This design was run with modified .lib files in place of the original ASAP7 PDK's. Gate delays, capacitances and power were changed (see the excerpt below), so these are not the results of the original ASAP7. The PDK's .lef, .gds and wire RC files are unchanged.

`src/rtl/mem_stage_controller.sv`:
```
// MEM stage: issues aligned loads/stores on a req/ack port and loads MEM/WB every cycle; an aligned access costs at least one bubble.
// Combinational stall holds upstream while a request is outstanding; misaligned or timed-out accesses retire as bubbles.
module mem_stage_controller #(
   parameter int unsigned ACK_TIMEOUT = 255
) (
   input  logic        clk,
   input  logic        rst,
   input  logic        inMemToReg,
   input  logic        inRegWrite,
   input  logic        inMemRead,
   input  logic        inMemWrite,
   input  logic [31:0] inALUResult,
   input  logic [31:0] inWriteData,
   input  logic [4:0]  inWriteReg,
   output logic        stall,
   output logic        memReq,
   output logic        memWe,
   output logic [31:0] memAddr,
   output logic [31:0] memWdata,
   input  logic [31:0] memRdata,
   input  logic        memAck,
   output logic        outMemToReg,
   output logic        outRegWrite,
   output logic [31:0] outReadData,
   output logic [31:0] outALUResult,
   output logic [4:0]  outWriteReg,
   output logic        misalignErr,
   output logic        timeoutErr
);

   typedef enum logic {IDLE = 1'b0, ACCESS = 1'b1} state_t;

   localparam logic [7:0] CNT_LAST = 8'(ACK_TIMEOUT - 1);

   state_t     state;
   logic [7:0] cnt;
   logic       access;
   logic       aligned;
   logic       cnt_last;

   assign access   = inMemRead | inMemWrite;
   assign aligned  = (inALUResult[1:0] == 2'b00);
   assign cnt_last = (cnt == CNT_LAST);
   assign memReq   = (state == ACCESS);

   // memAck takes priority over the timeout in the final ACCESS cycle
   always_comb begin
      stall = 1'b0;
      if (state == IDLE) stall = access & aligned;
      else               stall = ~memAck & ~cnt_last;
   end

   always_ff @(posedge clk) begin
      if (rst) begin
         state        <= IDLE;
         cnt          <= 8'd0;
         memWe        <= 1'b0;
         memAddr      <= 32'd0;
         memWdata     <= 32'd0;
         outMemToReg  <= 1'b0;
         outRegWrite  <= 1'b0;
         outReadData  <= 32'd0;
         outALUResult <= 32'd0;
         outWriteReg  <= 5'd0;
         misalignErr  <= 1'b0;
         timeoutErr   <= 1'b0;
      end else begin
         // every cycle retires a bubble unless a branch below loads real fields
         misalignErr  <= 1'b0;
         timeoutErr   <= 1'b0;
         outMemToReg  <= 1'b0;
         outRegWrite  <= 1'b0;
         outReadData  <= 32'd0;
         outALUResult <= 32'd0;
         outWriteReg  <= 5'd0;
         case (state)
            IDLE: begin
               if (!access) begin
                  outMemToReg  <= inMemToReg;
                  outRegWrite  <= inRegWrite;
                  outALUResult <= inALUResult;
                  outWriteReg  <= inWriteReg;
               end else if (!aligned) begin
                  misalignErr <= 1'b1;
               end else begin
                  state    <= ACCESS;
                  cnt      <= 8'd0;
                  memAddr  <= inALUResult;
                  memWdata <= inWriteData;
                  memWe    <= inMemWrite;
               end
            end
            ACCESS: begin
               if (memAck) begin
                  state        <= IDLE;
                  outMemToReg  <= inMemToReg;
                  outRegWrite  <= inRegWrite;
                  outALUResult <= inALUResult;
                  outWriteReg  <= inWriteReg;
                  outReadData  <= (inMemRead & ~inMemWrite) ? memRdata : 32'd0;
               end else if (cnt_last) begin
                  state      <= IDLE;
                  timeoutErr <= 1'b1;
               end else begin
                  cnt <= cnt + 8'd1;
               end
            end
            default: state <= IDLE;
         endcase
      end
   end

endmodule

```
`config.mk`:
```
export PLATFORM = asap7
export DESIGN_NAME = mem_stage_controller
export DESIGN_NICKNAME = d
export VERILOG_FILES = /design/src/rtl/mem_stage_controller.sv
export SDC_FILE = /design/constraint.sdc
export NUM_CORES = 1
export LEC_CHECK = 0
export BUFFER_PORTS_ARGS = -buffer_cell BUFx2_ASAP7_75t_R
export CAP_MARGIN = 20
export CORE_ASPECT_RATIO = 0.7
export CORE_MARGIN = 1
export CORE_UTILIZATION = 53
export CORNER = TC
export DETAILED_ROUTE_END_ITERATION = 10
export MAX_ROUTING_LAYER = M5
export PLACE_DENSITY = 0.95
export SYNTH_ARGS = -nofsm -noshare
export SYNTH_HDL_FRONTEND = slang
export SYNTH_SLANG_ARGS = --single-unit
export TC_NLDM_LIB_FILES = /design/modified/asap7sc7p5t_AO_RVT_TT_nldm_211120.lib /design/modified/asap7sc7p5t_INVBUF_RVT_TT_nldm_220122.lib /design/modified/asap7sc7p5t_OA_RVT_TT_nldm_211120.lib /design/modified/asap7sc7p5t_SIMPLE_RVT_TT_nldm_211120.lib /design/modified/asap7sc7p5t_SEQ_RVT_TT_nldm_220123.lib
```
`constraint.sdc`:
```
# times in ps, capacitances in fF
create_clock -name clk -period 620 [get_ports clk]
set_clock_uncertainty 20 [all_clocks]
set_input_delay 62 -clock clk [delete_from_list [all_inputs] [get_ports clk]]
set_output_delay 62 -clock clk [all_outputs]
set_load 2 [all_outputs]
```
`asap7_excerpts/config.mk`:
```
# From asap7/config.mk (excerpt)
# The design's config.mk overrides what is set with ?=.
export DONT_USE_CELLS          = *x1p*_ASAP7* *xp*_ASAP7*
export DONT_USE_CELLS          += SDF* ICG*
export PLACE_DENSITY ?= 0.60
export MIN_ROUTING_LAYER       ?= M2
export MIN_CLK_ROUTING_LAYER   ?= M4
export MAX_ROUTING_LAYER       ?= M7
```
`asap7_excerpts/tech.lef`:
```
# From asap7/lef/asap7_tech_1x_201209.lef (excerpt)
LAYER M1
  TYPE ROUTING ;
  DIRECTION VERTICAL ;
  PITCH 0.036 ;
  WIDTH 0.018 ;
END M1
LAYER M2
  TYPE ROUTING ;
  DIRECTION HORIZONTAL ;
  WIDTH 0.018 ;
  PITCH 0.045 0.036 ;
END M2
LAYER M3
  TYPE ROUTING ;
  DIRECTION VERTICAL ;
  PITCH 0.036 ;
  WIDTH 0.018 ;
END M3
LAYER M4
  TYPE ROUTING ;
  DIRECTION HORIZONTAL ;
  PITCH 0.048 ;
  WIDTH 0.024 ;
END M4
LAYER M5
  TYPE ROUTING ;
  DIRECTION VERTICAL ;
  PITCH 0.048 ;
  WIDTH 0.024 ;
END M5
LAYER M6
  TYPE ROUTING ;
  DIRECTION HORIZONTAL ;
  PITCH 0.064 ;
  WIDTH 0.032 ;
END M6
LAYER M7
  TYPE ROUTING ;
  DIRECTION VERTICAL ;
  PITCH 0.064 ;
  WIDTH 0.032 ;
  TYPE ROUTING ;
  DIRECTION VERTICAL ;
END M7
# From asap7/lef/asap7sc7p5t_28_R_1x_220121a.lef (excerpt)
SITE asap7sc7p5t
  CLASS CORE ;
  SIZE 0.054 BY 0.270 ;
END asap7sc7p5t
```
`asap7_excerpts/setRC.tcl`:
```
# From asap7/setRC.tcl (excerpt)
# Resistance in kohm and capacitance in fF, per um of wire. Final timing uses extracted values instead.
set_layer_rc -layer M2 -resistance 4.62311E-02 -capacitance 1.84542E-01
set_layer_rc -layer M3 -resistance 3.63251E-02 -capacitance 1.53955E-01
set_layer_rc -layer M4 -resistance 2.03083E-02 -capacitance 1.89434E-01
set_layer_rc -layer M5 -resistance 1.93005E-02 -capacitance 1.71593E-01
set_layer_rc -layer M6 -resistance 1.18619E-02 -capacitance 1.76146E-01
set_layer_rc -layer M7 -resistance 1.25311E-02 -capacitance 1.47030E-01
set_wire_rc -signal -resistance 3.23151E-02 -capacitance 1.73323E-01
set_wire_rc -clock -resistance 5.13971E-02 -capacitance 1.44549E-01
```
`asap7_excerpts/modified/cells.lib`:
```
/* modified .lib (not the original values) */
/* Excerpt of the modified library that the flow read. Cells: for some kinds of gate, the type with
   the most instances after synthesis (run 1). Some cells of the worst setup path after synthesis
   (run 1) are included. Some of that path's arcs have their delay table, with only the index points
   near the path's slews and loads. The other tables are samples, cut to their first index points.
   All files have the units and conditions of the first. Everything else is left out. */
/* /design/modified/asap7sc7p5t_AO_RVT_TT_nldm_211120.lib (modified) */
library (asap7sc7p5t_AO_RVT_TT_nldm_211120) {
  delay_model : table_lookup;
  capacitive_load_unit (1,ff);
  leakage_power_unit : "1pW";
  time_unit : "1ps";
  voltage_unit : "1V";
  nom_voltage : 0.7;
  lu_table_template (delay_template_7x7_x1) {
    variable_1 : input_net_transition;
    variable_2 : total_output_net_capacitance;
  }
  cell (AO21x1_ASAP7_75t_R) {
    area : 0.08748;
    leakage_power () {
      value : 65.5198;
    }
    pin (Y) {
      direction : output;
      function : "(A1 * A2) + (B)";
    }
    pin (A1) {
      direction : input;
      capacitance : 0.695031;
      rise_capacitance : 0.695031;
      fall_capacitance : 0.684349;
    }
    pin (A2) {
      direction : input;
      capacitance : 0.712525;
      rise_capacitance : 0.712525;
      fall_capacitance : 0.712012;
    }
    pin (B) {
      direction : input;
      capacitance : 0.713421;
      rise_capacitance : 0.705637;
      fall_capacitance : 0.713421;
    }
  }
  cell (AOI21x1_ASAP7_75t_R) {
    area : 0.11664;
    pin (Y) {
      direction : output;
      function : "(!A1 * !B) + (!A2 * !B)";
      timing () {
        related_pin : "A2";
        timing_sense : negative_unate;
        timing_type : combinational;
        cell_rise (delay_template_7x7_x1) {
          index_1 ("20, 40");
          index_2 ("2.88, 5.76, 11.52");
          values ( \
            "26.0116, 38.754, 64.1473", \
            "31.7362, 44.8257, 70.2373" \
          );
        }
      }
    }
    pin (A1) {
      direction : input;
      capacitance : 1.39065;
      rise_capacitance : 1.37354;
      fall_capacitance : 1.39065;
    }
    pin (A2) {
      direction : input;
      capacitance : 1.20411;
      rise_capacitance : 1.20411;
      fall_capacitance : 1.20308;
    }
    pin (B) {
      direction : input;
      capacitance : 1.41796;
      rise_capacitance : 1.41796;
      fall_capacitance : 1.4155;
    }
  }
}
/* /design/modified/asap7sc7p5t_INVBUF_RVT_TT_nldm_220122.lib (modified) */
library (asap7sc7p5t_INVBUF_RVT_TT_nldm_211120) {
  lu_table_template (delay_template_7x7_x1) {
    variable_1 : input_net_transition;
    variable_2 : total_output_net_capacitance;
  }
  cell (BUFx2_ASAP7_75t_R) {
    area : 0.0729;
    leakage_power () {
      value : 102.319;
    }
    pin (Y) {
      direction : output;
      function : "A";
      timing () {
        related_pin : "A";
        timing_sense : positive_unate;
        timing_type : combinational;
        cell_rise (delay_template_7x7_x1) {
          index_1 ("5, 10");
          index_2 ("1.44, 2.88, 5.76");
          values ( \
            "17.9961, 21.5194, 27.8686", \
            "19.8851, 23.3345, 29.7999" \
          );
        }
      }
    }
    pin (A) {
      direction : input;
      capacitance : 0.577021;
      rise_capacitance : 0.577021;
      fall_capacitance : 0.576968;
    }
  }
  cell (INVx1_ASAP7_75t_R) {
    area : 0.04374;
    leakage_power () {
      value : 42.9734;
    }
    pin (Y) {
      direction : output;
      function : "!A";
      timing () {
        related_pin : "A";
        timing_sense : negative_unate;
        timing_type : combinational;
        cell_fall (delay_template_7x7_x1) {
          index_1 ("20, 40, 80");
          index_2 ("0.72, 1.44, 2.88");
          values ( \
            "10.4093, 13.7755, 18.9538", \
            "13.6671, 18.3573, 25.3207", \
            "17.8782, 24.4294, 34.1925" \
          );
        }
      }
    }
    pin (A) {
      direction : input;
      capacitance : 0.768711;
      rise_capacitance : 0.768711;
      fall_capacitance : 0.768362;
    }
  }
}
/* /design/modified/asap7sc7p5t_OA_RVT_TT_nldm_211120.lib (modified) */
library (asap7sc7p5t_OA_RVT_TT_nldm_211120) {
  lu_table_template (delay_template_7x7_x1) {
    variable_1 : input_net_transition;
    variable_2 : total_output_net_capacitance;
  }
  power_lut_template (power_template_7x7_x1) {
    variable_1 : input_transition_time;
    variable_2 : total_output_net_capacitance;
  }
  cell (OA211x2_ASAP7_75t_R) {
    area : 0.11664;
    leakage_power () {
      value : 144.186;
    }
    pin (Y) {
      direction : output;
      function : "(A1 * B * C) + (A2 * B * C)";
      timing () {
        related_pin : "A1";
        timing_sense : positive_unate;
        timing_type : combinational;
        cell_rise (delay_template_7x7_x1) {
          index_1 ("5, 10");
          index_2 ("1.44, 2.88, 5.76");
          values ( \
            "26.3097, 30.4967, 37.4875", \
            "27.7188, 31.9112, 38.8936" \
          );
        }
      }
      internal_power () {
        related_pin : "C";
        when : "(!A1 * A2 * B)";
        rise_power (power_template_7x7_x1) {
          index_1 ("5, 10");
          index_2 ("1.44, 2.88");
          values ( \
            "0.228064, 0.235555", \
            "0.225675, 0.233335" \
          );
        }
      }
    }
    pin (A1) {
      direction : input;
      capacitance : 0.575949;
      rise_capacitance : 0.570085;
      fall_capacitance : 0.575949;
    }
    pin (A2) {
      direction : input;
      capacitance : 0.609951;
      rise_capacitance : 0.609648;
      fall_capacitance : 0.609951;
    }
    pin (B) {
      direction : input;
      capacitance : 0.464698;
      rise_capacitance : 0.464698;
      fall_capacitance : 0.457308;
    }
    pin (C) {
      direction : input;
      capacitance : 0.477256;
      rise_capacitance : 0.477256;
      fall_capacitance : 0.46711;
    }
  }
}
/* /design/modified/asap7sc7p5t_SIMPLE_RVT_TT_nldm_211120.lib (modified) */
library (asap7sc7p5t_SIMPLE_RVT_TT_nldm_211120) {
  lu_table_template (delay_template_7x7_x1) {
    variable_1 : input_net_transition;
    variable_2 : total_output_net_capacitance;
  }
  power_lut_template (power_template_7x7_x1) {
    variable_1 : input_transition_time;
    variable_2 : total_output_net_capacitance;
  }
  cell (AND2x2_ASAP7_75t_R) {
    area : 0.08748;
    leakage_power () {
      value : 146.79;
    }
    pin (Y) {
      direction : output;
      function : "(A * B)";
      timing () {
        related_pin : "A";
        timing_sense : positive_unate;
        timing_type : combinational;
        cell_rise (delay_template_7x7_x1) {
          index_1 ("5, 10");
          index_2 ("1.44, 2.88, 5.76");
          values ( \
            "23.9384, 28.3526, 36.0218", \
            "25.4305, 29.8314, 37.5302" \
          );
        }
      }
      internal_power () {
        related_pin : "B";
        rise_power (power_template_7x7_x1) {
          index_1 ("5, 10, 20");
          index_2 ("1.44, 2.88");
          values ( \
            "0.295914, 0.309311", \
            "0.290198, 0.303448", \
            "0.279903, 0.287592" \
          );
        }
      }
    }
    pin (A) {
      direction : input;
      capacitance : 0.599324;
      rise_capacitance : 0.599324;
      fall_capacitance : 0.582928;
    }
    pin (B) {
      direction : input;
      capacitance : 0.652639;
      rise_capacitance : 0.652271;
      fall_capacitance : 0.652639;
    }
  }
  cell (NAND2x1_ASAP7_75t_R) {
    area : 0.08748;
    leakage_power () {
      value : 46.5301;
    }
    pin (Y) {
      direction : output;
      function : "(!A) + (!B)";
      timing () {
        related_pin : "A";
        timing_sense : negative_unate;
        timing_type : combinational;
        cell_rise (delay_template_7x7_x1) {
          index_1 ("5, 10");
          index_2 ("0.72, 1.44");
          values ( \
            "9.54693, 12.274", \
            "11.1251, 13.9417" \
          );
        }
      }
    }
    pin (A) {
      direction : input;
      capacitance : 1.29714;
      rise_capacitance : 1.29714;
      fall_capacitance : 1.2497;
    }
    pin (B) {
      direction : input;
      capacitance : 1.29733;
      rise_capacitance : 1.29538;
      fall_capacitance : 1.29733;
    }
  }
  cell (NOR2x1_ASAP7_75t_R) {
    area : 0.08748;
    leakage_power () {
      value : 44.3139;
    }
    pin (Y) {
      direction : output;
      function : "(!A * !B)";
      timing () {
        related_pin : "A";
        timing_sense : negative_unate;
        timing_type : combinational;
        cell_rise (delay_template_7x7_x1) {
          index_1 ("5, 10, 20");
          index_2 ("0.72, 1.44");
          values ( \
            "8.07165, 10.5117", \
            "9.37932, 11.8386", \
            "11.4555, 14.1921" \
          );
        }
      }
    }
    pin (A) {
      direction : input;
      capacitance : 1.36185;
      rise_capacitance : 1.31069;
      fall_capacitance : 1.36185;
    }
    pin (B) {
      direction : input;
      capacitance : 1.38336;
      rise_capacitance : 1.38336;
      fall_capacitance : 1.38001;
    }
  }
  cell (OR3x1_ASAP7_75t_R) {
    area : 0.08748;
    leakage_power () {
      value : 59.2719;
    }
    pin (Y) {
      direction : output;
      function : "(A) + (B) + (C)";
    }
    pin (A) {
      direction : input;
      capacitance : 0.721641;
      rise_capacitance : 0.721641;
      fall_capacitance : 0.719083;
    }
    pin (B) {
      direction : input;
      capacitance : 0.674736;
      rise_capacitance : 0.660926;
      fall_capacitance : 0.674736;
    }
    pin (C) {
      direction : input;
      capacitance : 0.675085;
      rise_capacitance : 0.659987;
      fall_capacitance : 0.675085;
    }
  }
  cell (OR4x1_ASAP7_75t_R) {
    area : 0.10206;
    pin (Y) {
      direction : output;
      function : "(A) + (B) + (C) + (D)";
      timing () {
        related_pin : "A";
        timing_sense : positive_unate;
        timing_type : combinational;
        cell_fall (delay_template_7x7_x1) {
          index_1 ("20, 40, 80");
          index_2 ("1.44, 2.88, 5.76");
          values ( \
            "32.3312, 37.7963, 46.9645", \
            "37.0653, 42.4876, 51.663", \
            "44.4087, 50.1957, 59.644" \
          );
        }
      }
    }
    pin (A) {
      direction : input;
      capacitance : 0.727333;
      rise_capacitance : 0.727333;
      fall_capacitance : 0.722848;
    }
    pin (B) {
      direction : input;
      capacitance : 0.673263;
      rise_capacitance : 0.66011;
      fall_capacitance : 0.673263;
    }
    pin (C) {
      direction : input;
      capacitance : 0.668288;
      rise_capacitance : 0.655175;
      fall_capacitance : 0.668288;
    }
    pin (D) {
      direction : input;
      capacitance : 0.692023;
      rise_capacitance : 0.676846;
      fall_capacitance : 0.692023;
    }
  }
  cell (OR4x2_ASAP7_75t_R) {
    area : 0.11664;
    pin (Y) {
      direction : output;
      function : "(A) + (B) + (C) + (D)";
      timing () {
        related_pin : "C";
        timing_sense : positive_unate;
        timing_type : combinational;
        cell_fall (delay_template_7x7_x1) {
          index_1 ("10, 20, 40");
          index_2 ("2.88, 5.76, 11.52");
          values ( \
            "41.9652, 48.1037, 58.0578", \
            "43.6146, 49.7742, 59.731", \
            "46.8112, 52.9561, 62.9232" \
          );
        }
      }
    }
    pin (A) {
      direction : input;
      capacitance : 0.724987;
      rise_capacitance : 0.724987;
      fall_capacitance : 0.723749;
    }
    pin (B) {
      direction : input;
      capacitance : 0.672924;
      rise_capacitance : 0.658627;
      fall_capacitance : 0.672924;
    }
    pin (C) {
      direction : input;
      capacitance : 0.668955;
      rise_capacitance : 0.655073;
      fall_capacitance : 0.668955;
    }
    pin (D) {
      direction : input;
      capacitance : 0.6902;
      rise_capacitance : 0.675191;
      fall_capacitance : 0.6902;
    }
  }
  cell (XNOR2x2_ASAP7_75t_R) {
    area : 0.16038;
    leakage_power () {
      value : 196.326;
    }
    pin (Y) {
      direction : output;
      function : "(A * B) + (!A * !B)";
      timing () {
        related_pin : "A";
        timing_sense : positive_unate;
        timing_type : combinational;
        when : "B";
        cell_rise (delay_template_7x7_x1) {
          index_1 ("5, 10");
          index_2 ("1.44, 2.88");
          values ( \
            "25.9192, 30.2934", \
            "27.2858, 31.6594" \
          );
        }
      }
    }
    pin (A) {
      direction : input;
      capacitance : 0.992108;
      rise_capacitance : 0.987761;
      fall_capacitance : 0.992108;
    }
    pin (B) {
      direction : input;
      capacitance : 0.959155;
      rise_capacitance : 0.959155;
      fall_capacitance : 0.852485;
    }
  }
}
/* /design/modified/asap7sc7p5t_SEQ_RVT_TT_nldm_220123.lib (modified) */
library (asap7sc7p5t_SEQ_RVT_TT_nldm_220123) {
  lu_table_template (delay_template_7x7) {
    variable_1 : input_net_transition;
    variable_2 : total_output_net_capacitance;
  }
  power_lut_template (passive_power_template_7x1) {
    variable_1 : input_transition_time;
  }
  cell (DFFHQNx1_ASAP7_75t_R) {
    area : 0.2916;
    leakage_power () {
      value : 153.924;
    }
    pin (QN) {
      direction : output;
      function : "IQN";
      timing () {
        related_pin : "CLK";
        timing_sense : non_unate;
        timing_type : rising_edge;
        cell_fall (delay_template_7x7) {
          index_1 ("5, 10, 20");
          index_2 ("2.88, 5.76");
          values ( \
            "53.6399, 64.9478", \
            "55.2216, 66.5299", \
            "58.1984, 69.5095" \
          );
        }
      }
    }
    pin (CLK) {
      direction : input;
      capacitance : 0.579178;
      rise_capacitance : 0.57885;
      fall_capacitance : 0.579178;
      internal_power () {
        when : "(!D * !QN)";
        fall_power (passive_power_template_7x1) {
          index_1 ("5, 10, 20");
          values ( \
            "0.826325, 0.821383, 0.812889" \
          );
        }
      }
    }
    pin (D) {
      direction : input;
      capacitance : 0.681763;
      rise_capacitance : 0.681763;
      fall_capacitance : 0.677961;
    }
    ff (IQN,IQNN) {
      clocked_on : "CLK";
      next_state : "!D";
    }
  }
}
```
Results with the modified .lib:
=== The excerpt's cells in the synthesized netlist (run 1) ===
{| class="wikitable"
|+ Instances and area
! library cell !! number !! area of all instances (sq um)
|-
| DFFHQNx1 || 147 || 42.865
|-
| INVx1 || 145 || 6.342
|-
| AND2x2 || 74 || 6.474
|-
| OA211x2 || 66 || 7.698
|-
| AO21x1 || 65 || 5.686
|-
| BUFx2 || 24 || 1.750
|-
| NOR2x1 || 9 || 0.787
|-
| OR3x1 || 6 || 0.525
|-
| NAND2x1 || 4 || 0.350
|-
| AOI21x1 || 3 || 0.350
|-
| OR4x1 || 2 || 0.204
|-
| XNOR2x2 || 1 || 0.160
|-
| OR4x2 || 1 || 0.117
|-
| other types (16) || 37 || 4.141
|-
| all cells || 584 || 77.449
|}

=== Cell delays on the worst setup path before layout (run 1) ===
No wires, ideal clock.

* Kind: register -> output
* Clock arrival at the launching flip-flop: 0.0 ps

{| class="wikitable"
|+ Arc by arc
! library cell !! arc !! edge in and out !! slew at the input (ps) !! fanout !! load capacitance (fF) !! arc delay (ps) !! output arrival (ps)
|-
| DFFHQNx1 || CLK->QN || rise->fall || 0.0 || 5 || 4.30 || 57.6 || 57.6
|-
| OR4x1 || A->Y || fall->fall || 40.0 || 3 || 2.53 || 41.2 || 98.8
|-
| OR4x2 || C->Y || fall->fall || 22.1 || 6 || 4.36 || 47.1 || 145.9
|-
| AOI21x1 || A2->Y || fall->rise || 23.0 || 5 || 3.80 || 31.0 || 176.9
|-
| INVx1 || A->Y || rise->fall || 46.4 || 1 || 2.00 || 22.2 || 199.1
|}

* Arrival: 199.1 ps
* Data required time: 538.0 ps
* Slack: 338.9 ps

Results with the modified .lib:
==> results of run 1 <==
logic make-up after synthesis:
kind of cell,Yosys count
buf+inv,186
flops,147
compound gates,144
simple gates,106
xor+xnor,1
cell type report:
| class | count | share of cell area, % |
|---|---|---|
| Clock inverter | 14 | 1.49 |
| Timing Repair Buffer | 465 | 29.5 |
| Inverter | 147 | 5.61 |
| Multi-Input combinational cell | 251 | 21.5 |
| Sequential cell | 147 | 37.1 |
| Clock buffer | 17 | 2.92 |
| Tap cell | 74 | 1.87 |
what timing repair did:
item / in CTS / in global routing
hold buffers: 181 / 32
setup buffers: 0 / 0
hold endpoints to repair: 137 / 32
state kept, by name, summed over array words and instances, names as in the netlist:
name          count
memWdata         32
outWriteReg       5
outMemToReg       1
memAddr          32
outRegWrite       1
memReq            1
outALUResult     32
cnt               8
memWe             1
outReadData      32
timeoutErr        1
misalignErr       1
per-layer routing:
metal | vias up | track usage [%] | part of all wire [%]
M2 | 3598 | 27.3 | 31
M4 | 138 | 5.85 | 15
M5 | 0 | 4.52 | 5.1
M7 | - | - | 0
M3 | 644 | 28.0 | 49
M6 | 0 | - | 0
M1 | 2711 | - | -
worst max-delay path by stage:
| stage | from | end |
|---|---|---|
| final | memReq$_SDFF_PP0_ | stall |
| after global routing | memReq$_SDFF_PP0_ | stall |
| after CTS | memReq$_SDFF_PP0_ | stall |
| after detailed placement | inMemWrite | cnt[2]$_SDFFE_PP0P_ |
| after global placement | inMemWrite | cnt[4]$_SDFFE_PP0P_ |
| after floorplan | cnt[3]$_SDFFE_PP0P_ | stall |
cell usage after synthesis:
library cell	count	area, um^2
DFFHQNx1	147	42.9
INVx1	145	6.34
AND2x2	74	6.47
OA211x2	66	7.70
AO21x1	65	5.69
BUFx2	24	1.75
BUFx3	10	0.875
NOR2x1	9	0.787
OR3x1	6	0.525
NAND2x1	4	0.350
OAI21x1	4	0.467
AND3x1	3	0.262
AOI21x1	3	0.350
BUFx6f	3	0.437
OR5x1	3	0.350
BUFx4f	2	0.233
OA21x2	2	0.204
OR2x2	2	0.175
OR4x1	2	0.204
AND5x1	1	0.117
AND5x2	1	0.292
AO21x2	1	0.102
AO221x2	1	0.160
AO32x1	1	0.117
INVx2	1	0.0583
INVx3	1	0.0729
OA31x2	1	0.219
OR4x2	1	0.117
XNOR2x2	1	0.160
per-stage QoR:
stage               std cells  area (um^2)
floorplan                 584         77.4
global placement          871         94.8
detailed placement        871         94.8
CTS                      1083          113
global route             1115          115
finish                   1115          115
power breakdown:
part	switching [uW]	internal [uW]
clock network	141	127
logic	49.6	59.8
registers	4.51	424
total	195	611
critical path, stage by stage, from the launching register on:
cell,delay [ps]
DFFHQNx1,76
OA21x2,83
AND2x2,66
AOI21x1,35
INVx1,16
BUFx2,26
==> summary.md, run 1 <==
| Metric | Value |
|---|---|
| Status | completed |
| CP endpoint kind | output pin |
| Post-layout worst setup margin | 137 ps |
| CTS tree | built |
| Hold_ws | 2.25 ps |
| Filler instances | 502 |
| Share of post-route cells with drive strength above 1 | 62.2% |
| Remaining Overflow, GRT | 0 |
| # setup viols final | 0 |
| CTS Buf Count | 17 |
| Routed WL per cell | 2.08 um |
| Fin Setup TNS | 0 ps |
| Largest family of logic cells by synthesized area | compound AO/OA/AOI/OAI gates |
| I/O pin total | 248 |
| Fin crit period | 483 ps |
| Final core utilization | 80.1% |
| M2 Routed Length | 723 um |
| DP Worst Slack | 228 ps |
| First-pass GRT wire length | 3.39 mm |
| Antenna-violating nets left | 0 |
| Post-DR vias/cell | 6.36 |
| Max FO, Critical Path | 40 |
| CP Launch Type | flop |
| Total Routed Length | 2.32 mm |
| Worst reg2reg path depth | 5 |
| Class of the worst hold path | in -> reg |
| Dpl hpwl | 1.28 mm |
| Starting Density | 53.8% |
| Hold Path Origin | inALUResult[19] |
| Deepest clock path buffer count | 2 |
| Port bufs | 247 |
| Post-Syn Area | 77.4 um^2 |
| Reg2Reg Launch Point | memReq$_SDFF_PP0_ |
| Die X-Extent | 16.4 um |
| Clock latency on the worst-skew pair | 92 ps |
| NumNets Final | 1,137 |
| Hold Path Depth | 3 |
| Total power | 806 uW |
| Syn avg cell area | 0.133 um^2 |
| M4 WL post-DR | 336 um |
| Most frequent cells in the layout | BUFx2, DFFHQNx1, INVx1 |
| Sequential area share after synthesis | 55.3% |
| Period utilisation layout | 77.8% |
| Slew of the pin with the lowest slew margin | 178 ps |
| Max cap viols | 0 |
| Adder-cell share of the synthesized area | 0% |
| RSZ-0062 raised after global routing | false |
| Pleak | 0.0838 uW |
| Storage cell area | 42.9 um^2 |
| Most common cell after layout, fill and taps aside | BUFx2 |
| Final hold violation count | 0 |
| Core area | 144 um^2 |
| Power Density | 6980 nW/um^2 |
| Rel. slew slack | 44.3% |
| Starting DRT DRC Count | 113 |
| DRC | 0 |
| Routed wl M3 | 1.14 mm |
| XOR/XNOR share of the synthesized area | 0.207% |
| Synth Warn # | 1 |
| Synth unique cells | 29 |
| Worst EP required | 538 ps |
| Initial DRT Pass Iterations | 4 |
| FF+latch count, synth | 147 |
| Arrival time of the worst setup path | 401 ps |
| Post-synthesis compound-gate area fraction | 19.4% |
| Max Fclk | 2.07 GHz |
| Area growth, synth to finish | 49.0% |
| Die Area | 199 um^2 |
| Die height | 12.1 um |
| Simple-gate share of the synthesized area | 12.5% |
| Sink Count | 147 |
| Slack of the worst reg-to-reg path | 230 ps |
| Peak supply drop | 2.85 mV |
| WHS Endpoint | memAddr[19]$_SDFFE_PP0P_ |
| PostCTS Resize Cnt | 0 |
| Reg-to-Reg End | cnt[4]$_SDFFE_PP0P_ |
| CTS Root Cell | BUFx4 |
| Routability cong. | 0.587 |
| GRT Total Usage | 17.5% |
| Vias in the first global route | 6,777 |
| Largest net degree at the start of global routing | 70 |
| Row cnt | 37 |
| N_diodes | 0 |
| Gate Count Post-Synth | 584 |
| H-tree depth | 4 |
| CP Class | reg -> out |
| Area occupied by multi-input gates | 24.8 um^2 |
| Worst-path clk slew | 21 ps |
| Final Max Tran Viols | 0 |
| Vias | 7,091 |
| Synth Net Count | 692 |
No activity file was read; power rests on OpenSTA's default activity.
==> run 2: changes to the inputs <==
--- a/config.mk
+++ b/config.mk
@@ -9,11 +9,11 @@
 export CAP_MARGIN = 20
 export CORE_ASPECT_RATIO = 0.7
 export CORE_MARGIN = 1
-export CORE_UTILIZATION = 53
+export CORE_UTILIZATION = 49
 export CORNER = TC
 export DETAILED_ROUTE_END_ITERATION = 10
 export MAX_ROUTING_LAYER = M5
-export PLACE_DENSITY = 0.95
+export PLACE_DENSITY = 0.91
 export SYNTH_ARGS = -nofsm -noshare
 export SYNTH_HDL_FRONTEND = slang
 export SYNTH_SLANG_ARGS = --single-unit
==> constraint.sdc (replaced) <==
# times in ps, capacitances in fF
create_clock -name clk -period 490 [get_ports clk]
set_clock_uncertainty 20 [all_clocks]
set_input_delay 49 -clock clk [delete_from_list [all_inputs] [get_ports clk]]
set_output_delay 49 -clock clk [all_outputs]
set_load 2 [all_outputs]
Results with the modified .lib:
==> run 2 against run 1 <==
Net effect: sequential share of layout area shrank 1.6 points; routed wire length grew 3.3%; clock-buffer cell count grew 2; combinational power grew 31%; register-to-register slack lost 110 ps; hold slack gained 2.4 ps; critical endpoint unchanged; critical path type unchanged.
==> summary.md, run 2 (same netlist as run 1, synthesis figures left out) <==
| Metric | Value |
|---|---|
| NumNets Final | 1,203 (was 1,137) |
| Routability cong. | 0.593 (was 0.587) |
| Peak supply drop | 3.96 mV (was 2.85 mV) |
| # setup viols final | 0 (unchanged) |
| Most frequent cells in the layout | BUFx2, DFFHQNx1, INVx1 (unchanged) |
| Fin crit period | 443 ps |
| Row cnt | 38 (was 37) |
| Fin Setup TNS | 0 ps (unchanged) |
| Final hold violation count | 0 (unchanged) |
| Post-DR vias/cell | 6.22 (was 6.36) |
| CTS Root Cell | BUFx4 (unchanged) |
| Port bufs | 247 (unchanged) |
| RSZ-0062 raised after global routing | false (unchanged) |
| Post-layout worst setup margin | 46.7 ps (was 137 ps) |
| Power Density | 8550 nW/um^2 (was 6980 nW/um^2) |
| Final Max Tran Viols | 0 (unchanged) |
| Period utilisation layout | 90.5% |
| Max cap viols | 0 (unchanged) |
| Initial DRT Pass Iterations | 4 (unchanged) |
| Die Area | 213 um^2 (was 199 um^2) |
| GRT Total Usage | 16.2% (was 17.5%) |
| Vias | 7,365 (was 7,091) |
| Antenna-violating nets left | 0 (unchanged) |
| Share of post-route cells with drive strength above 1 | 64.5% (was 62.2%) |
| Area growth, synth to finish | 55.7% (was 49.0%) |
| Critical path buffer and inverter count | 2 (unchanged) |
| Core area | 153 um^2 (was 144 um^2) |
| First-pass GRT wire length | 3.34 mm (was 3.39 mm) |
| Sink Count | 147 (unchanged) |
| M2 Routed Length | 767 um (was 723 um) |
| Post CTS Setup Buffer Count | 0 (unchanged) |
| M4 WL post-DR | 325 um (was 336 um) |
| Max FO, Critical Path | 27 (was 40) |
| CP Launch Type | flop (unchanged) |
| Deepest clock path buffer count | 2 (unchanged) |
| Critical Path Slowest Stage Cell | DFFHQNx1 (was OA21x2) |
| DP Worst Slack | 121 ps (was 228 ps) |
| Top cell family by delay on the critical path | compound AO/OA/AOI/OAI gates (unchanged) |
| Starting Density | 50.5% (was 53.8%) |
| CP Class | reg -> out (unchanged) |
| Worst EP required | 421 ps (was 538 ps) |
| Slew of the pin with the lowest slew margin | 162 ps (was 178 ps) |
| CP endpoint kind | output pin (unchanged) |
| I/O pin total | 248 (unchanged) |
| Arrival time of the worst setup path | 374 ps (was 401 ps) |
| Cells along the critical path | OA21x2, AND2x2, AOI21x1, INVx1, BUFx2 (unchanged) |
| CTS Buf Count | 17 (unchanged) |
| CTS tree | built (unchanged) |
| Die X-Extent | 17.0 um (was 16.4 um) |
| Class of the worst hold path | in -> reg (unchanged) |
| H-tree depth | 4 (unchanged) |
| Rel. slew slack | 49.5% (was 44.3%) |
| Most common cell after layout, fill and taps aside | BUFx2 (unchanged) |
| Max Fclk | 2.26 GHz |
| Pleak | 0.0897 uW (was 0.0838 uW) |
| Remaining Overflow, GRT | 0 (unchanged) |
| Die height | 12.5 um (was 12.1 um) |
| Routed WL per cell | 2.02 um (was 2.08 um) |
| Max layer used | M5 (unchanged) |
| Starting DRT DRC Count | 165 (was 113) |
| Status | completed (unchanged) |
| Vias in the first global route | 6,650 (was 6,777) |
| DRC | 0 (unchanged) |
| Clock latency on the worst-skew pair | 92 ps (about the same) |
| Dpl hpwl | 1.31 mm (was 1.28 mm) |
| Routed wl M3 | 1.17 mm (was 1.14 mm) |
| Total Routed Length | 2.39 mm (was 2.32 mm) |
| N_diodes | 0 (unchanged) |
| Largest net degree at the start of global routing | 70 (unchanged) |
| Worst-path clk slew | 19 ps (was 21 ps) |
| Critical Path Max Stage Delay | 75 ps (was 83 ps) |
-- run 2: what timing repair did --
item	CTS	global route
endpoints found under the hold margin	143	66
hold buffers	183	94
gates resized for setup	0	0
-- run 2: path summary, 6_finish.rpt --
check,start,end,slack [ps],depth (start not counted)
hold / removal,inALUResult[1],outALUResult[1]$_SDFF_PP0_,5,4
setup / recovery,memReq$_SDFF_PP0_,stall,47,5
setup reg to reg,memReq$_SDFF_PP0_,memAddr[15]$_SDFFE_PP0P_,116,4
hold reg to reg,memAddr[0]$_SDFFE_PP0P_,memAddr[0]$_SDFFE_PP0P_,34,1
-- run 2: report_power, final --
part / internal [uW] / switching, uW / total, uW
registers: 537 / 5.61 / 542
clock network: 165 / 181 / 346
logic: 79.1 / 63.4 / 143
-- run 2: tightest hold or removal path: stages --
cell	delay, ps
BUFx2	16
BUFx2	20
BUFx2	20
AND2x2	24
-- run 2: layout make-up --
cell class / count / area, um^2
flip-flops and latches: 147 / 42.9
repair buffers: 531 / 39.0
fillers: 592 / 32.9
multi-input cells: 251 / 24.8
inverters: 147 / 6.47
clock buffers: 19 / 3.56
well taps: 76 / 2.22
clock inverters: 13 / 1.65
-- run 2: per-layer routing --
metal	vias to the layer above	GRT usage, %
M7	-	-
M5	0	4.37
M1	2844	-
M6	0	-
M4	147	5.73
M2	3711	25.8
M3	663	25.0
-- run 2: through the flow --
stage | cell area (um^2) | std cells | utilization (%) | hold slack, ps | power (uW)
after global routing | 121 | 1184 | 78.6 | -0.0550 | 1050
after CTS | 114 | 1090 | 74.1 | -34.0 | 1010
after floorplan | 77.4 | 584 | - | 29.7 | 632
final | 121 | 1184 | 78.6 | 4.63 | 1030
after detailed placement | 95.2 | 875 | 62.0 | 31.7 | 668
after global placement | 95.2 | 875 | 62.0 | 32.1 | 667
==> run 3: changes to the inputs <==
--- a/config.mk
+++ b/config.mk
@@ -9,11 +9,12 @@
 export CAP_MARGIN = 20
 export CORE_ASPECT_RATIO = 0.7
 export CORE_MARGIN = 1
-export CORE_UTILIZATION = 49
+export CORE_UTILIZATION = 51
 export CORNER = TC
+export CTS_BUF_LIST = BUFx4_ASAP7_75t_R BUFx8_ASAP7_75t_R
 export DETAILED_ROUTE_END_ITERATION = 10
 export MAX_ROUTING_LAYER = M5
-export PLACE_DENSITY = 0.91
+export PLACE_DENSITY = 0.93
 export SYNTH_ARGS = -nofsm -noshare
 export SYNTH_HDL_FRONTEND = slang
 export SYNTH_SLANG_ARGS = --single-unit
==> constraint.sdc (replaced) <==
# times in ps, capacitances in fF
create_clock -name clk -period 450 [get_ports clk]
set_clock_uncertainty 20 [all_clocks]
set_input_delay 45 -clock clk [delete_from_list [all_inputs] [get_ports clk]]
set_output_delay 45 -clock clk [all_outputs]
set_load 2 [all_outputs]
Results with the modified .lib:
==> run 3 against run 2 <==
Net effect: hold slack about the same; sequential share of layout area increased by 0.62 points; critical path depth unchanged; clock-buffer cell count unchanged; clock power decreased by 4%; via count increased by 2.7%; flip-flop and latch count unchanged; critical path type unchanged; critical endpoint unchanged.
==> summary.md, run 3 (same netlist as run 1, synthesis figures left out) <==
| Metric | Value |
|---|---|
| Reg-to-Reg End | outReadData[21]$_SDFF_PP0_ (was memAddr[15]$_SDFFE_PP0P_) |
| Max Fclk | 2.52 GHz |
| Finished Cell Area | 118 um^2 (was 121 um^2) |
| Total power | 1080 uW (was 1030 uW) |
| Post-layout worst setup margin | 53.2 ps (was 46.7 ps) |
| CP Launch Type | flop (unchanged) |
| Fin crit period | 397 ps |
| DRC | 0 (unchanged) |
| WHS Endpoint | outALUResult[8]$_SDFF_PP0_ (was outALUResult[1]$_SDFF_PP0_) |
| Fin Setup TNS | 0 ps (unchanged) |
| Die Area | 206 um^2 (was 213 um^2) |
| CP Class | reg -> out (unchanged) |
| Final hold violation count | 0 (unchanged) |
| Total Routed Length | 2.56 mm (was 2.39 mm) |
| Dpl hpwl | 1.34 mm (was 1.31 mm) |
| DP Worst Slack | 119 ps (was 121 ps) |
| Slew of the pin with the lowest slew margin | 170 ps (was 162 ps) |
| Arrival time of the worst setup path | 332 ps (was 374 ps) |
| Starting DRT DRC Count | 198 (was 165) |
| Max cap viols | 0 (unchanged) |
| Max FO, Critical Path | 9 (was 27) |
| Most frequent cells in the layout | BUFx2, DFFHQNx1, INVx1 (unchanged) |
| Largest net degree at the start of global routing | 70 (unchanged) |
| Port bufs | 247 (unchanged) |
| Die height | 12.3 um (was 12.5 um) |
| Share of post-route cells with drive strength above 1 | 64.0% (was 64.5%) |
| Filler instances | 499 (was 592) |
| Area occupied by multi-input gates | 24.8 um^2 (unchanged) |
| Hold Path Depth | 4 (unchanged) |
| Core area | 147 um^2 (was 153 um^2) |
| Routability cong. | 0.579 (was 0.593) |
| Worst EP required | 385 ps (was 421 ps) |
| Rel. slew slack | 47.0% (was 49.5%) |
| Period utilisation layout | 88.2% |
| Sink Count | 147 (unchanged) |
| Post-DR vias/cell | 6.49 (was 6.22) |
| Vias in the first global route | 6,917 (was 6,650) |
| Class of the worst hold path | in -> reg (unchanged) |
| Reg2Reg Launch Point | memReq$_SDFF_PP0_ (unchanged) |
| Hold Path Origin | inALUResult[8] (was inALUResult[1]) |
| N_diodes | 0 (unchanged) |
| Slack of the worst reg-to-reg path | 116 ps (about the same) |
| RSZ-0062 raised after global routing | false (unchanged) |
| Most common cell after layout, fill and taps aside | BUFx2 (unchanged) |
| Starting Density | 52.8% (was 50.5%) |
| Antenna-violating nets left | 0 (unchanged) |
| Initial DRT Pass Iterations | 4 (unchanged) |
| First-pass GRT wire length | 3.52 mm (was 3.34 mm) |
| Peak supply drop | 3.93 mV (was 3.96 mV) |
| Storage cell area | 42.9 um^2 (unchanged) |
| CTS tree | built (unchanged) |
| Final Max Tran Viols | 0 (unchanged) |
| GRT Total Usage | 17.7% (was 16.2%) |
| Gr busiest metal | M3 (was M2) |
| I/O pin total | 248 (unchanged) |
| Vias | 7,566 (was 7,365) |
| Pleak | 0.0865 uW (was 0.0897 uW) |
| Area growth, synth to finish | 53.0% (was 55.7%) |
| CTS Root Cell | BUFx4 (unchanged) |
| Die X-Extent | 16.7 um (was 17.0 um) |
| Total placed instance area | 95.0 um^2 (was 95.2 um^2) |
| Worst reg2reg path depth | 4 (unchanged) |
| Routed WL per cell | 2.19 um (was 2.02 um) |
| Power Density | 9090 nW/um^2 (was 8550 nW/um^2) |
| Global routing M4 resource utilization | 4.65% (was 5.73%) |
| Worst-path clk slew | 20 ps (was 19 ps) |
| GR Util M2 | 26.8% (was 25.8%) |
| # setup viols final | 0 (unchanged) |
| GR Layer Usage M3 | 28.8% (was 25.0%) |
| Deepest clock path buffer count | 2 (unchanged) |
| CTS Buf Count | 17 (unchanged) |
| Row cnt | 37 (was 38) |
| Clock latency on the worst-skew pair | 85 ps (was 92 ps) |
| Status | completed (unchanged) |
| CP endpoint kind | output pin (unchanged) |
| Remaining Overflow, GRT | 0 (unchanged) |
| H-tree depth | 4 (unchanged) |
| NumNets Final | 1,188 (was 1,203) |
run 3: changes by cell type in the layout (fill, tap and decap cells not counted), sizes merged:
| cell | delta |
|---|---|
| BUF | -15 |
| CKINVDC | -1 |
run 3: metal layers:
| metal | part of all wire, % | wire length (um) |
|---|---|---|
| M2 | 30 | 780 |
| M3 | 51 | 1300 |
| M4 | 12 | 306 |
| M5 | 6.6 | 170 |
| M6 | 0 | 0 |
| M7 | 0 | 0 |
run 3: worst max path at each step:
stage,startpoint,end,slack [ps],cells after the start
4_1_cts,cnt[0]$_SDFFE_PP0P_,stall,58,5
3_5_place_dp,rst,cnt[6]$_SDFFE_PP0P_,119,5
6_report,cnt[0]$_SDFFE_PP0P_,stall,53,5
2_1_floorplan,cnt[3]$_SDFFE_PP0P_,stall,186,4
5_1_grt,cnt[0]$_SDFFE_PP0P_,stall,41,5
3_3_place_gp,rst,cnt[6]$_SDFFE_PP0P_,122,5
run 3: through the flow:
| stage | hold WS, ps | utilization [%] | cells |
|---|---|---|---|
| detailed placement | 32.2 | 64.8 | 874 |
| floorplan | 29.7 | - | 584 |
| global route | 0.337 | 80.8 | 1166 |
| CTS | -28.5 | 76.9 | 1088 |
| finish | 4.60 | 80.8 | 1166 |
| global placement | 31.5 | 64.8 | 874 |
run 3: power by group:
group          switching [uW]  internal, uW  leakage [uW]
sequential               6.26           583        0.0219
combinational            70.6          86.3        0.0604
clock                     179           152       0.00425
run 3: what timing repair did:
item / in CTS / in global routing
gates resized for setup: 0 / 0
endpoints found under the hold margin: 141 / 60
setup buffers: 0 / 0
hold buffers: 183 / 78
run 3: area by class of cell:
| class | count | share of cell area (%) |
|---|---|---|
| Sequential cell | 147 | 36.2 |
| Clock buffer | 19 | 2.74 |
| Timing Repair Buffer | 516 | 31.8 |
| Inverter | 147 | 5.46 |
| Tap cell | 74 | 1.82 |
| Multi-Input combinational cell | 251 | 20.9 |
| Clock inverter | 12 | 1.01 |
run 3: worst max-delay path, stage by stage (launching register included):
cell and delay [ps]:
DFFHQNx1 80, INVx1 33, OR4x2 51, AOI21x1 37, INVx1 17, BUFx2 26
